--- config.mk ---
export PLATFORM = ihp-sg13g2
export DESIGN_NAME = spi_mult_fsm
export DESIGN_NICKNAME = d
export VERILOG_FILES = /design/src/rtl/spi_mult_fsm.sv
export SDC_FILE = /design/constraint.sdc
export NUM_CORES = 1
export LEC_CHECK = 0
export BUFFER_PORTS_ARGS = -buffer_cell sg13g2_buf_2
export CAP_MARGIN = 40
export CORE_AREA = 35 35 98 101
export DETAILED_ROUTE_END_ITERATION = 8
export DIE_AREA = 0 0 133 136
export HOLD_SLACK_MARGIN = 0.12
export SYNTH_ARGS = -nofsm -noshare
export SYNTH_HDL_FRONTEND = slang
export SYNTH_SLANG_ARGS = --single-unit
--- constraint.sdc ---
create_clock -name clk -period 1.1 [get_ports clk]
set_clock_uncertainty 0.05 [all_clocks]
set_input_delay 0.11 -clock clk [delete_from_list [all_inputs] [get_ports clk]]
set_output_delay 0.11 -clock clk [all_outputs]
set_load 0.1 [all_outputs]
--- src/rtl/spi_mult_fsm.sv ---
// -----------------------------------------------------------------------------
// spi_mult_fsm
//   Control FSM for the SPI multiplier peripheral. It sequences the serial
//   shift-in of both operands, pulses the multiplier start, parallel-loads the
//   product into the MISO shift register and then hands the MISO line to that
//   register until the master deselects the peripheral.
//
//   sclk, cs and done are treated as plain data and registered on clk; every
//   decision is taken from the registered copies.
//
// Ports
//   clk          in   system clock, all state updates on the rising edge
//   rst_n        in   asynchronous active-low reset
//   sclk         in   SPI serial clock (sampled)
//   cs           in   peripheral select, active-high
//   done         in   multiplier finished (level)
//   mode         out  shift-register mode: 00 hold, 01 serial in,
//                     10 parallel load, 11 serial out
//   start        out  one-clk pulse that starts the multiplier
//   misobuffCNTL out  1 = MISO buffer drives the line
//   actualstate  out  current state code
//
// Configuration
//   FSMULT_TIMEOUT_EN  when defined, MULT gives up and returns to WAIT after
//                      MULT_TIMEOUT clk cycles without done. When undefined,
//                      MULT waits for done indefinitely.
// -----------------------------------------------------------------------------
module spi_mult_fsm #(
    parameter int unsigned LOAD_BITS    = 16,
    parameter int unsigned MULT_TIMEOUT = 255
) (
    input  logic       clk,
    input  logic       rst_n,
    input  logic       sclk,
    input  logic       cs,
    input  logic       done,
    output logic [1:0] mode,
    output logic       start,
    output logic       misobuffCNTL,
    output logic [2:0] actualstate
);

    typedef enum logic [2:0] {
        ST_WAIT       = 3'd0,
        ST_LOAD       = 3'd1,
        ST_MULT       = 3'd2,
        ST_MULTRES    = 3'd3,
        ST_MISORESULT = 3'd4
    } state_t;

    // Counter must be able to hold LOAD_BITS itself (value after the last rise).
    localparam int unsigned     CNT_W     = $clog2(LOAD_BITS + 1);
    localparam logic [CNT_W-1:0] LOAD_LAST = CNT_W'(LOAD_BITS);

    // Both parameters size counters; zero would leave nothing to count.
    generate
        if (LOAD_BITS < 1 || MULT_TIMEOUT < 1) begin : g_bad_params
            $error("spi_mult_fsm: LOAD_BITS and MULT_TIMEOUT must be at least 1");
        end
    endgenerate

    // -------------------------------------------------------------------------
    // Input stage
    // -------------------------------------------------------------------------
    logic r_sclk_q;
    logic r_sclk_q_d;
    logic r_cs_q;
    logic r_done_q;
    logic w_sclk_rise;

    always_ff @(posedge clk or negedge rst_n) begin
        if (!rst_n) begin
            r_sclk_q   <= 1'b0;
            r_sclk_q_d <= 1'b0;
            r_cs_q     <= 1'b0;
            r_done_q   <= 1'b0;
        end else begin
            r_sclk_q   <= sclk;
            r_sclk_q_d <= r_sclk_q;
            r_cs_q     <= cs;
            r_done_q   <= done;
        end
    end

    assign w_sclk_rise = r_sclk_q & ~r_sclk_q_d;

    // -------------------------------------------------------------------------
    // Next-state logic
    // -------------------------------------------------------------------------
    state_t           r_state;
    state_t           w_state_next;
    logic [CNT_W-1:0] r_bit_cnt;
    logic [CNT_W-1:0] w_bit_cnt_inc;
    logic [1:0]       r_mode;
    logic             r_start;
    logic             r_miso_en;

    assign w_bit_cnt_inc = r_bit_cnt + 1'b1;

`ifdef FSMULT_TIMEOUT_EN
    localparam int unsigned     TO_W    = $clog2(MULT_TIMEOUT + 1);
    // Leaving on this count gives exactly MULT_TIMEOUT cycles spent in MULT.
    localparam logic [TO_W-1:0] TO_LAST = TO_W'(MULT_TIMEOUT - 1);

    logic [TO_W-1:0] r_to_cnt;
    logic            w_mult_timeout;

    assign w_mult_timeout = (r_to_cnt == TO_LAST);
`endif

    always_comb begin
        w_state_next = r_state;
        // Deselect aborts everything and outranks every other transition.
        if (r_state != ST_WAIT && !r_cs_q) begin
            w_state_next = ST_WAIT;
        end else begin
            case (r_state)
                ST_WAIT: begin
                    if (r_cs_q) begin
                        w_state_next = ST_LOAD;
                    end
                end
                ST_LOAD: begin
                    if (w_sclk_rise && (w_bit_cnt_inc == LOAD_LAST)) begin
                        w_state_next = ST_MULT;
                    end
                end
                ST_MULT: begin
                    if (r_done_q) begin
                        w_state_next = ST_MULTRES;
                    end
`ifdef FSMULT_TIMEOUT_EN
                    else if (w_mult_timeout) begin
                        w_state_next = ST_WAIT;
                    end
`endif
                end
                ST_MULTRES: begin
                    if (w_sclk_rise) begin
                        w_state_next = ST_MISORESULT;
                    end
                end
                ST_MISORESULT: begin
                    // Held until deselect, handled by the abort above.
                    w_state_next = ST_MISORESULT;
                end
                default: begin
                    w_state_next = ST_WAIT;
                end
            endcase
        end
    end

    // -------------------------------------------------------------------------
    // State, counters and registered Moore outputs. Outputs are decoded from
    // the next state so they change on the same edge as actualstate.
    // -------------------------------------------------------------------------
    always_ff @(posedge clk or negedge rst_n) begin
        if (!rst_n) begin
            r_state   <= ST_WAIT;
            r_bit_cnt <= '0;
            r_mode    <= 2'b00;
            r_start   <= 1'b0;
            r_miso_en <= 1'b0;
`ifdef FSMULT_TIMEOUT_EN
            r_to_cnt  <= '0;
`endif
        end else begin
            r_state <= w_state_next;

            // The counter only runs in LOAD; every other state (including the
            // mandatory pass through WAIT after an abort) clears it.
            if (r_state == ST_LOAD) begin
                if (w_sclk_rise) begin
                    r_bit_cnt <= w_bit_cnt_inc;
                end
            end else begin
                r_bit_cnt <= '0;
            end

`ifdef FSMULT_TIMEOUT_EN
            if (r_state == ST_MULT && w_state_next == ST_MULT) begin
                r_to_cnt <= r_to_cnt + 1'b1;
            end else begin
                r_to_cnt <= '0;
            end
`endif

            // Single-cycle pulse on the edge that enters MULT.
            r_start <= (w_state_next == ST_MULT) && (r_state != ST_MULT);

            case (w_state_next)
                ST_LOAD: begin
                    r_mode    <= 2'b01;
                    r_miso_en <= 1'b0;
                end
                ST_MULTRES: begin
                    r_mode    <= 2'b10;
                    r_miso_en <= 1'b0;
                end
                ST_MISORESULT: begin
                    r_mode    <= 2'b11;
                    r_miso_en <= 1'b1;
                end
                default: begin
                    r_mode    <= 2'b00;
                    r_miso_en <= 1'b0;
                end
            endcase
        end
    end

    assign mode         = r_mode;
    assign start        = r_start;
    assign misobuffCNTL = r_miso_en;
    assign actualstate  = r_state;

endmodule

After elaboration in Yosys (flattened, before gate mapping)
Cells that the tools add are included.
Cells by class
  equal/unequal tests: 11
  bitwise gates (word level): 2
  add/subtract/negate cells: 1
  muxes and demuxes: 10
  reductions and logical operators: 6
Operator list (number)
  2-to-1 mux 3 bit: 5
  one-hot mux 3 bit (5 select lines): 1
  == test 3 x 2 -> 1 bit, second input constant: 4
  2-to-1 mux 5 bit: 2
  == test 3 x 1 -> 1 bit, second input constant: 2
  == test 3 bit, second input constant: 2
  one-hot mux 2 bit (3 select lines): 1
  adder 5 x 1 -> 5 bit, second input constant: 1
  == test 5 bit, second input constant: 1
  logical AND 1 bit: 3
  logical NOT 3 bit: 1
  != test 3 x 2 -> 1 bit, second input constant: 1
  nonzero test 3 bit: 1
  != test 2 bit, second input constant: 1
  bitwise AND 1 bit: 1
  logical NOT 1 bit: 1
  2-to-1 mux 1 bit: 1
  inverter 1 bit: 1
Word-level totals
  flip-flop bits (word level): 16
  word-level logic and storage cells: 39

Logic depth before layout (Yosys ltp)
Gate-level depths: netlist of the first run.
  word-level depth: 8
  depth in mapped cells: 6
  gate-level depth less buffers: 6

Least setup slack after synthesis of the first run
Ideal clock, no wire load.
  path kind: register to register
  start point: reg r_state[1], in the netlist actualstate[1]
  end point: reg r_start, in the netlist start
  buffers on the path: 0
  data arrival time: 1.045 ns
  setup time: 0.118 ns
  cell stages (with the launch flop): 7
  path slack: -0.113 ns
  cell sequence: dfrbpq_1 > inv_1 > nor2_1 > a22oi_1 > or2_1 > inv_2 > and3_1
Between the ends
  cells in the longest elaborated chain, start to end: 5
  elaborated cells between the ends (all ways): 16
  those cells by class: 6 x eq/ne; 6 x mux; 4 x reduce/logical
Ends and longest elaborated chain
  start: declaration: RTL line 90  | state_t r_state;
  start signal: assignment: RTL line 169  | r_state <= w_state_next;
  == test 3 bit, or another cell as far along: RTL line 117  | case (r_state)
  one-hot mux 3 bit (5 select lines) or logical AND 1 bit (tied branches): RTL line 117, 114
  2-to-1 mux 3 bit *: RTL line 114  | if (r_state != ST_WAIT && !r_cs_q) begin
  named net w_state_next[1]: RTL line 91  | state_t w_state_next;
  == test 3 x 2 -> 1 bit *: RTL line 190  | r_start <= (w_state_next == ST_MULT) && (r_state != ST_MULT);
  logical AND 1 bit *: RTL line 190
  end signal: assignment: RTL line 190
  end: declaration: RTL line 95  | logic r_start;
The timed path passes the listed nets; every way through them passes the cells marked *.
A chain may end at the register's enable or synchronous reset.

Worst setup path after layout of the first run
  start point: reg r_bit_cnt[0]
  end point: reg r_start, in the netlist start
Between the ends
  cells in the longest elaborated chain, start to end: 8
Ends and longest elaborated chain
  start: declaration: RTL line 92  | logic [CNT_W-1:0] r_bit_cnt;
  start signal: assignment: RTL line 175  | r_bit_cnt <= w_bit_cnt_inc;
  adder 5 x 1 -> 5 bit: RTL line 98  | assign w_bit_cnt_inc = r_bit_cnt + 1'b1;
  == test 5 bit: RTL line 124  | if (w_sclk_rise && (w_bit_cnt_inc == LOAD_LAST)) begin
  logical AND 1 bit: RTL line 124
  2-to-1 mux 3 bit: RTL line 124
  one-hot mux 3 bit (5 select lines): RTL line 117
  2-to-1 mux 3 bit: RTL line 114
  named net w_state_next[1]: RTL line 91
  == test 3 x 2 -> 1 bit: RTL line 190
  logical AND 1 bit: RTL line 190
The timed path passes the listed nets, and every way through them passes these cells.

==> results of run 1 <==
[through the flow]
step / util / area, µm² / cells / setup WS, ns
2_1_floorplan: - / 1170 / 58 / 0.0532
3_3_place_gp: 0.338 / 1280 / 71 / 0.128
3_5_place_dp: 0.338 / 1280 / 71 / 0.104
4_1_cts: 0.372 / 1420 / 83 / 0.0893
5_1_grt: 0.372 / 1420 / 83 / 0.00221
6_report: 0.372 / 1420 / 83 / 0.0923
[cell type report]
class / count / share of cell area
Clock inverter: 1 / 0.00385
Timing Repair Buffer: 18 / 0.132
Inverter: 4 / 0.0167
Sequential cell: 15 / 0.523
Clock buffer: 7 / 0.0423
Multi-Input combinational cell: 38 / 0.282
[cell families (layout without fill, tap and decap cells)]
kind of cell / after synthesis / after routing / synth area share
buf+inv: 5 / 30 / 0.0265
simple gates: 25 / 25 / 0.199
mux: 1 / 1 / 0.0156
flops: 15 / 15 / 0.631
compound gates: 7 / 7 / 0.0654
xor+xnor: 5 / 5 / 0.0623
[state kept, by name (all words and copies together) (netlist names)]
name	cells
mode	2
misobuffCNTL	1
r_done_q	1
r_cs_q	1
r_bit_cnt	5
r_sclk_q_d	1
actualstate	2
r_sclk_q	1
start	1
[cell usage in the layout (no fill, tap or decap), drive strengths merged, types with 2 or more instances in the layout]
cell type / count
a21oi: 2
buf: 21
dfrbpq: 15
dlygate4sd3: 4
inv: 5
nand2: 2
nand2b: 3
nand3: 2
nor2: 10
nor3: 2
o21ai: 3
xnor2: 2
xor2: 3
[per-layer routing]
layer   part of all wire  GRT usage
Metal3              0.44     0.0270
Metal5                 0          0
Metal2              0.55     0.0406
Metal4            0.0072          0
[worst max-delay path by stage]
| stage | start | end | slack (ns) | depth (start not counted) |
|---|---|---|---|---|
| global placement | r_bit_cnt[0]$_DFFE_PN0P_ | start$_DFF_PN0_ | 0.13 | 6 |
| CTS | r_bit_cnt[0]$_DFFE_PN0P_ | start$_DFF_PN0_ | 0.09 | 6 |
| detailed placement | r_bit_cnt[0]$_DFFE_PN0P_ | start$_DFF_PN0_ | 0.10 | 6 |
| global route | r_bit_cnt[0]$_DFFE_PN0P_ | start$_DFF_PN0_ | 0.002 | 6 |
| finish | r_bit_cnt[0]$_DFFE_PN0P_ | start$_DFF_PN0_ | 0.09 | 6 |
| floorplan | misobuffCNTL$_DFF_PN0_ | start$_DFF_PN0_ | 0.05 | 6 |
[report_power, final]
group / internal (mW) / total [mW] / switching, mW
clock network: 0.113 / 0.235 / 0.122
logic: 0.0781 / 0.291 / 0.213
registers: 0.816 / 0.853 / 0.0366
[critical path, stage by stage (launching register included)]
cell and delay (ns):
dfrbpq_1 0.22, nand3b_1 0.15, nor2_2 0.11, a22oi_1 0.09, or2_1 0.14, inv_2 0.03, and3_1 0.10
==> flow_summary.ini, run 1 <==
[layout]
multiInputGateArea_um2 = 399
diodes = 0
nNetsFinal = 87
nFillCells = 245
seq_area_um2 = 740
syn_to_final_growth_pct = 21.5
layout-drive-gt1-share = 0.289

[hold_path]
hp-class = reg -> reg
min-delay-start = r_sclk_q$_DFF_PN0_
worstHoldPathCells = 0
worstHoldEndpoint = r_sclk_q_d$_DFF_PN0_

[worst_setup_path]
worst-endpoint-required_ns = 1.12
rrSetupSlack_ns = 0.09
critPathLaunchType = flop
ff2ff_path_depth = 6
r2r_end = start$_DFF_PN0_
cp_max_fo = 4
worstReg2RegStart = r_bit_cnt[0]$_DFFE_PN0P_
cp.arrival_ns = 1.03
timing_worst_setup_path_type = reg -> reg
critPathCaptureType = flop

[global_route]
antenna_found_initial = 0
grtUsageTotal = 0.0165
grt_pass1_wl_um = 3020
grt-ovfl-total = 0
grt_pass1_vias = 479
grt_max_degree = 9

[routing]
drc_errors = 0
wirelength_metal2_um = 1080
wirelength_um = 1950
drt-vias-per-instance = 5.33
first_pass_iters = 4
antenna_left = 0
wl_metal4_um = 14
wl_per_cell_um = 23.4
drt_iter0_markers = 23
wl_metal3_um = 852
vias = 442

[run]
max_cap_viol_count = 0

[placed_design]
io_buffers = 11
place.gp.congestion = 0.466

[yosys]
synth_cells = 58
synth_top_area_share = 0.631
synth_area_leaders = dfrbpq_1, nor2_1, xor2_1, xnor2_1, o21ai_1
ys_ff_latch = 15
synth_cell_type_count = 25
yosysWarnings = 1
syn_area_um2 = 1160
avgSynthCellArea_um2 = 20.1
yosysSeqAreaShare = 0.631
synth.most_common_cell = dfrbpq_1
syn_nets = 63
synth.largest_area_cell = dfrbpq_1
synthFlopType = dfrbpq_1
synth_commonest_cells = dfrbpq_1, nor2_1, inv_1, o21ai_1, xor2_1

[cts]
cts_setup_buffers = 0
cts_hold_buf = 4
clkLatencyLatePin_ns = 0.18
cts_made_buffers = 5
clk_pin_slew_ns = 0.05
cts_tree = done
h-tree-depth = 2
cts-resized-gates = 0
cts_num_sinks = 15
cts.path.max_buffers = 2
clockRootBuffer = buf_2

[timing]
tightest_slew_ns = 0.217
whs_ns = 0.177
rsz0062_at_grt = no
drv_fanout = 0
setup_violations = 0
slew_viol_final = 0
min_period_ns = 1.01
fmax_mhz = 992
finalHoldViolations = 0
fin_crit_sh = 0.916
slew_headroom = 0.913
finalSetupTns_ns = 0

[die]
die_x_um = 133
num_io_pins = 12
coreArea_um2 = 3800
die_area_um2 = 18100
die_h_um = 136
n_tap_cell = 0
start_util = 0.306
num_rows = 16

[outcome]
status = finished, final reports clean

[pwr]
finalPower_mw = 1.38
leakage_nw = 155
peakVddDrop_uv = 3490
p_per_area_nw_per_um2 = 974
Note: power is estimated with default switching activity, not from simulation.
==> inputs of run 2 (changes only) <==
--- a/config.mk
+++ b/config.mk
@@ -7,10 +7,13 @@
 export LEC_CHECK = 0
 export BUFFER_PORTS_ARGS = -buffer_cell sg13g2_buf_2
 export CAP_MARGIN = 40
-export CORE_AREA = 35 35 98 101
+export CELL_PAD_IN_SITES_DETAIL_PLACEMENT = 1
+export CELL_PAD_IN_SITES_GLOBAL_PLACEMENT = 1
+export CORE_MARGIN = 35
+export CORE_UTILIZATION = 30
 export DETAILED_ROUTE_END_ITERATION = 8
-export DIE_AREA = 0 0 133 136
 export HOLD_SLACK_MARGIN = 0.12
+export PLACE_DENSITY_LB_ADDON = 0.1
 export SYNTH_ARGS = -nofsm -noshare
 export SYNTH_HDL_FRONTEND = slang
 export SYNTH_SLANG_ARGS = --single-unit
==> flow_summary.ini, run 2 (synthesized netlist as in run 1, its figures left out) <==
[cts]
h-tree-depth = 2
cts_tree = done
cts_made_buffers = 5
clk_pin_slew_ns = 0.05
cts_num_sinks = 15
clkLatencyLatePin_ns = 0.18
cts-resized-gates = 0
cts.path.max_buffers = 2
clockRootBuffer = buf_2

[global_route]
grt-ovfl-total = 0
grt_pass1_vias = 487
grt_max_degree = 9
grt_pass1_wl_um = 3200
antenna_found_initial = 0
grtUsageTotal = 0.0179

[pwr]
cell_internal_pwr_mw = 1.00
combPwrFrac = 0.213
p_per_area_nw_per_um2 = 988
swShare = 0.273
leakage_nw = 129
pwr-share-seq = 0.617
clockPowerShare = 0.170
peakVddDrop_uv = 4400
power.switching_uw = 378

[routing]
drt-vias-per-instance = 5.38
first_pass_iters = 2
wl_metal3_um = 957
antenna_left = 0
wirelength_um = 2130
drc_errors = 0
wl_per_cell_um = 26.0
vias = 441
wl_metal4_um = 0
wirelength_metal2_um = 1170
drt_iter0_markers = 19

[timing]
finalHoldViolations = 0
fin_crit_sh = 0.915
min_period_ns = 1.01
tightest_slew_ns = 0.218
finalSetupTns_ns = 0
fmax_mhz = 993
slew_viol_final = 0
setup_ws_ns = 0.0931
setup_violations = 0
slew_headroom = 0.913
drv_fanout = 0
rsz0062_at_grt = no

[worst_setup_path]
worst-endpoint-required_ns = 1.11
cp_max_fo = 4
critPathLaunchType = flop
crit_slowest_cell = dfrbpq_1
critPathCaptureType = flop
cp.arrival_ns = 1.02
cpPeakStageDelay_ns = 0.23
crit_chain = nand3b_1 -> nor2_2 -> a22oi_1 -> or2_1 -> inv_2 -> and3_1
timing_worst_setup_path_type = reg -> reg

[placed_design]
dp_hpwl_um = 1660
place_ws_ns = 0.0881
io_buffers = 11
place.gp.congestion = 0.469

[die]
num_rows = 15
die_h_um = 132
die_area_um2 = 17500
coreArea_um2 = 3510
start_util = 0.332
num_io_pins = 12
die_x_um = 132
n_tap_cell = 0

[layout]
largest_reg_flops = 5
nNetsFinal = 86
diodes = 0
syn_to_final_growth_pct = 20.2
final_cell_mix = buf_2, dfrbpq_1, nor2_1
regMostFlops = r_bit_cnt
layout-drive-gt1-share = 0.305
final_common_cell = buf_2

[outcome]
status = finished, final reports clean

[hold_path]
hp-class = in -> async

[run]
max_cap_viol_count = 0
[run 2: final timing paths]
check | from | endpoint | slack [ns] | depth (start not counted)
min in group clk | r_sclk_q$_DFF_PN0_ | r_sclk_q_d$_DFF_PN0_ | 0.18 | 0
min reg2reg | r_sclk_q$_DFF_PN0_ | r_sclk_q_d$_DFF_PN0_ | 0.18 | 0
max | r_bit_cnt[0]$_DFFE_PN0P_ | start$_DFF_PN0_ | 0.09 | 6
max in group asynchronous | rst_n | r_bit_cnt[4]$_DFFE_PN0P_ | 0.66 | 2
max reg2reg | r_bit_cnt[0]$_DFFE_PN0P_ | start$_DFF_PN0_ | 0.09 | 6
min | rst_n | r_sclk_q$_DFF_PN0_ | 0.14 | 1
[run 2: timing repair]
action | 4_1_cts | 5_1_grt
setup buffers | 0 | 1
hold buffers | 3 | 0
endpoints found under the hold margin | 3 | 0
setup endpoints to repair | 0 | 1
[run 2: power groups by stage]
stage / clock network, mW / registers, mW / logic, mW
finish: 0.235 / 0.853 / 0.295
global route: 0.265 / 0.858 / 0.318
CTS: 0.245 / 0.853 / 0.303
detailed placement: 0 / 0.863 / 0.296
global placement: 0 / 0.863 / 0.291
floorplan: 0 / 0.980 / 0.0975
[run 2: final cells by class]
cell class	instances	area, µm²
multi-input combinational	38	399
clock inverter	1	5.44
clock buffer	7	59.9
fill	253	2110
sequential	15	740
timing repair buffer	17	172
inverter	4	23.6
[run 2: routing by layer]
metal   global-route usage  share of wire
Metal5                   0              0
Metal4                   0              0
Metal3              0.0304           0.45
Metal2              0.0423           0.55
[run 2: worst max-delay path: cells and delay by family, from the launching register on]
kind | cells | cell delay [ns]
buffers and inverters | 1 | 0.03
DFF | 1 | 0.23
AOI/OAI and AO/OA | 1 | 0.10
and+or+nand+nor | 4 | 0.49
[run 2: stage by stage]
| stage | utilization | hold WS [ns] | cells | total power, mW | cell area, µm² |
|---|---|---|---|---|---|
| after floorplan | - | 0.0922 | 58 | 1.08 | 1170 |
| after global placement | 0.364 | 0.152 | 70 | 1.15 | 1280 |
| after detailed placement | 0.364 | 0.152 | 70 | 1.16 | 1280 |
| after CTS | 0.397 | 0.127 | 81 | 1.40 | 1390 |
| after global routing | 0.399 | 0.129 | 82 | 1.44 | 1400 |
| final | 0.399 | 0.136 | 82 | 1.38 | 1400 |
==> inputs of run 3 (changes only) <==
--- a/config.mk
+++ b/config.mk
@@ -9,9 +9,9 @@
 export CAP_MARGIN = 40
 export CELL_PAD_IN_SITES_DETAIL_PLACEMENT = 1
 export CELL_PAD_IN_SITES_GLOBAL_PLACEMENT = 1
-export CORE_MARGIN = 35
-export CORE_UTILIZATION = 30
+export CORE_AREA = 35 35 98 101
 export DETAILED_ROUTE_END_ITERATION = 8
+export DIE_AREA = 0 0 133 136
 export HOLD_SLACK_MARGIN = 0.12
 export PLACE_DENSITY_LB_ADDON = 0.1
 export SYNTH_ARGS = -nofsm -noshare
==> flow_summary.ini, run 3 (synthesized netlist as in run 1, its figures left out) <==
[global_route]
grtUsageTotal = 0.0167
grt_pass1_wl_um = 3090
grt_pass1_vias = 511
grt_max_degree = 9
antenna_found_initial = 0
grt-ovfl-total = 0

[die]
n_tap_cell = 0
coreArea_um2 = 3800
num_io_pins = 12
start_util = 0.306
die_x_um = 133
die_area_um2 = 18100
num_rows = 16
die_h_um = 136

[layout]
finalNonFillerCells = 85
final_common_cell = buf_2
nNetsFinal = 89
final_cell_mix = buf_2, dfrbpq_1, nor2_1
largest_reg_flops = 5
syn_to_final_growth_pct = 22.7
layout-drive-gt1-share = 0.282
regMostFlops = r_bit_cnt
diodes = 0
fin_util = 0.376

[routing]
antenna_left = 0
wirelength_metal2_um = 1080
drt-vias-per-instance = 5.47
wirelength_um = 2070
wl_metal4_um = 19
vias = 465
drc_errors = 0
first_pass_iters = 2
drt_iter0_markers = 17
wl_metal3_um = 965
wl_per_cell_um = 24.3

[worst_setup_path]
cp.arrival_ns = 1.00
crit_family = simple AND/OR/NAND/NOR gates
critPathLaunch = r_bit_cnt[0]$_DFFE_PN0P_
timing_worst_setup_path_type = reg -> reg
cpPeakStageDelay_ns = 0.22
crit_chain = nand3b_1 -> nor2_2 -> a22oi_1 -> or2_1 -> inv_2 -> and3_1
worstReg2RegStart = r_bit_cnt[0]$_DFFE_PN0P_
critPathCaptureType = flop
crit_buf_inv = 1
crit_slowest_cell = dfrbpq_1
cp_max_fo = 4
critPathLaunchType = flop
worst-endpoint-required_ns = 1.11

[timing]
setup_ws_ns = 0.108
tightest_slew_ns = 0.217
slew_viol_final = 0
finalSetupTns_ns = 0
finalHoldViolations = 0
slew_headroom = 0.913
rsz0062_at_grt = no
min_period_ns = 0.992
drv_fanout = 0
fin_crit_sh = 0.902
setup_violations = 0
fmax_mhz = 1010

[cts]
cts-resized-gates = 0
cts_made_buffers = 5
h-tree-depth = 2
cts_num_sinks = 15
cts.path.max_buffers = 2
clk_pin_slew_ns = 0.05
clockRootBuffer = buf_2
clkLatencyLatePin_ns = 0.18
cts_tree = done

[hold_path]
min-delay-start = r_sclk_q$_DFF_PN0_
hp-class = reg -> reg

[pwr]
finalPower_mw = 1.38
peakVddDrop_uv = 5840
cell_internal_pwr_mw = 1.01
power.switching_uw = 375
swShare = 0.271
p_per_area_nw_per_um2 = 968
clockPowerShare = 0.169
combPwrFrac = 0.215
leakage_nw = 147
pwr-share-seq = 0.616

[placed_design]
placedCellCount = 71
dp_hpwl_um = 1630
io_buffers = 11
place_ws_ns = 0.0778
place.gp.congestion = 0.481

[outcome]
status = finished, final reports clean

[run]
max_cap_viol_count = 0
==> run 3: worst reg2reg max path: cells and delay by family (launching register included) <==
kind	cells	stage delay, ns
DFF	1	0.22
buffers and inverters	1	0.03
and+or+nand+nor	4	0.48
AOI/OAI and AO/OA	1	0.09
==> run 3: power by group through the flow <==
stage	Sequential, mW	Combinational [mW]	Clock [mW]
after floorplan	0.980	0.0975	0
after global placement	0.859	0.296	0
after detailed placement	0.861	0.296	0
after CTS	0.851	0.305	0.240
after global routing	0.854	0.326	0.261
final	0.853	0.297	0.234
==> run 3: worst paths after layout <==
check / to / slack, ns / cells after the start
worst min register to register: r_sclk_q_d$_DFF_PN0_ / 0.19 / 0
worst min-delay path: r_sclk_q_d$_DFF_PN0_ / 0.19 / 0
min in group asynchronous: r_bit_cnt[2]$_DFFE_PN0P_ / 0.42 / 2
worst max register to register: start$_DFF_PN0_ / 0.11 / 6
worst max-delay path: start$_DFF_PN0_ / 0.11 / 6
max in group asynchronous: r_bit_cnt[3]$_DFFE_PN0P_ / 0.31 / 3
==> run 3: area by class of cell <==
class                      instances  area [µm²]
inverter                           4        23.6
timing repair buffer              20         201
multi-input combinational         38         399
clock inverter                     1        5.44
sequential                        15         740
fill                             273        2370
clock buffer                       7        59.9
==> run 3: timing repair <==
action | in CTS | in global routing
setup buffers | 0 | 2
endpoints found under the setup margin | 0 | 2
hold endpoints to repair | 5 | 0
hold buffers | 4 | 0
==> run 3: stage by stage <==
stage | hold WS, ns | cell area [µm²]
after floorplan | 0.0922 | 1170
after global placement | 0.151 | 1280
after detailed placement | 0.152 | 1280
after CTS | 0.177 | 1420
after global routing | 0.195 | 1430
final | 0.188 | 1430
==> run 3: layer usage <==
layer | global-route usage | part of all wire | vias up
Metal5 | 0 | 0 | -
Metal4 | 0 | 0.0092 | 0
Metal3 | 0.0303 | 0.47 | 2
Metal2 | 0.0373 | 0.52 | 205
Metal1 | - | - | 258
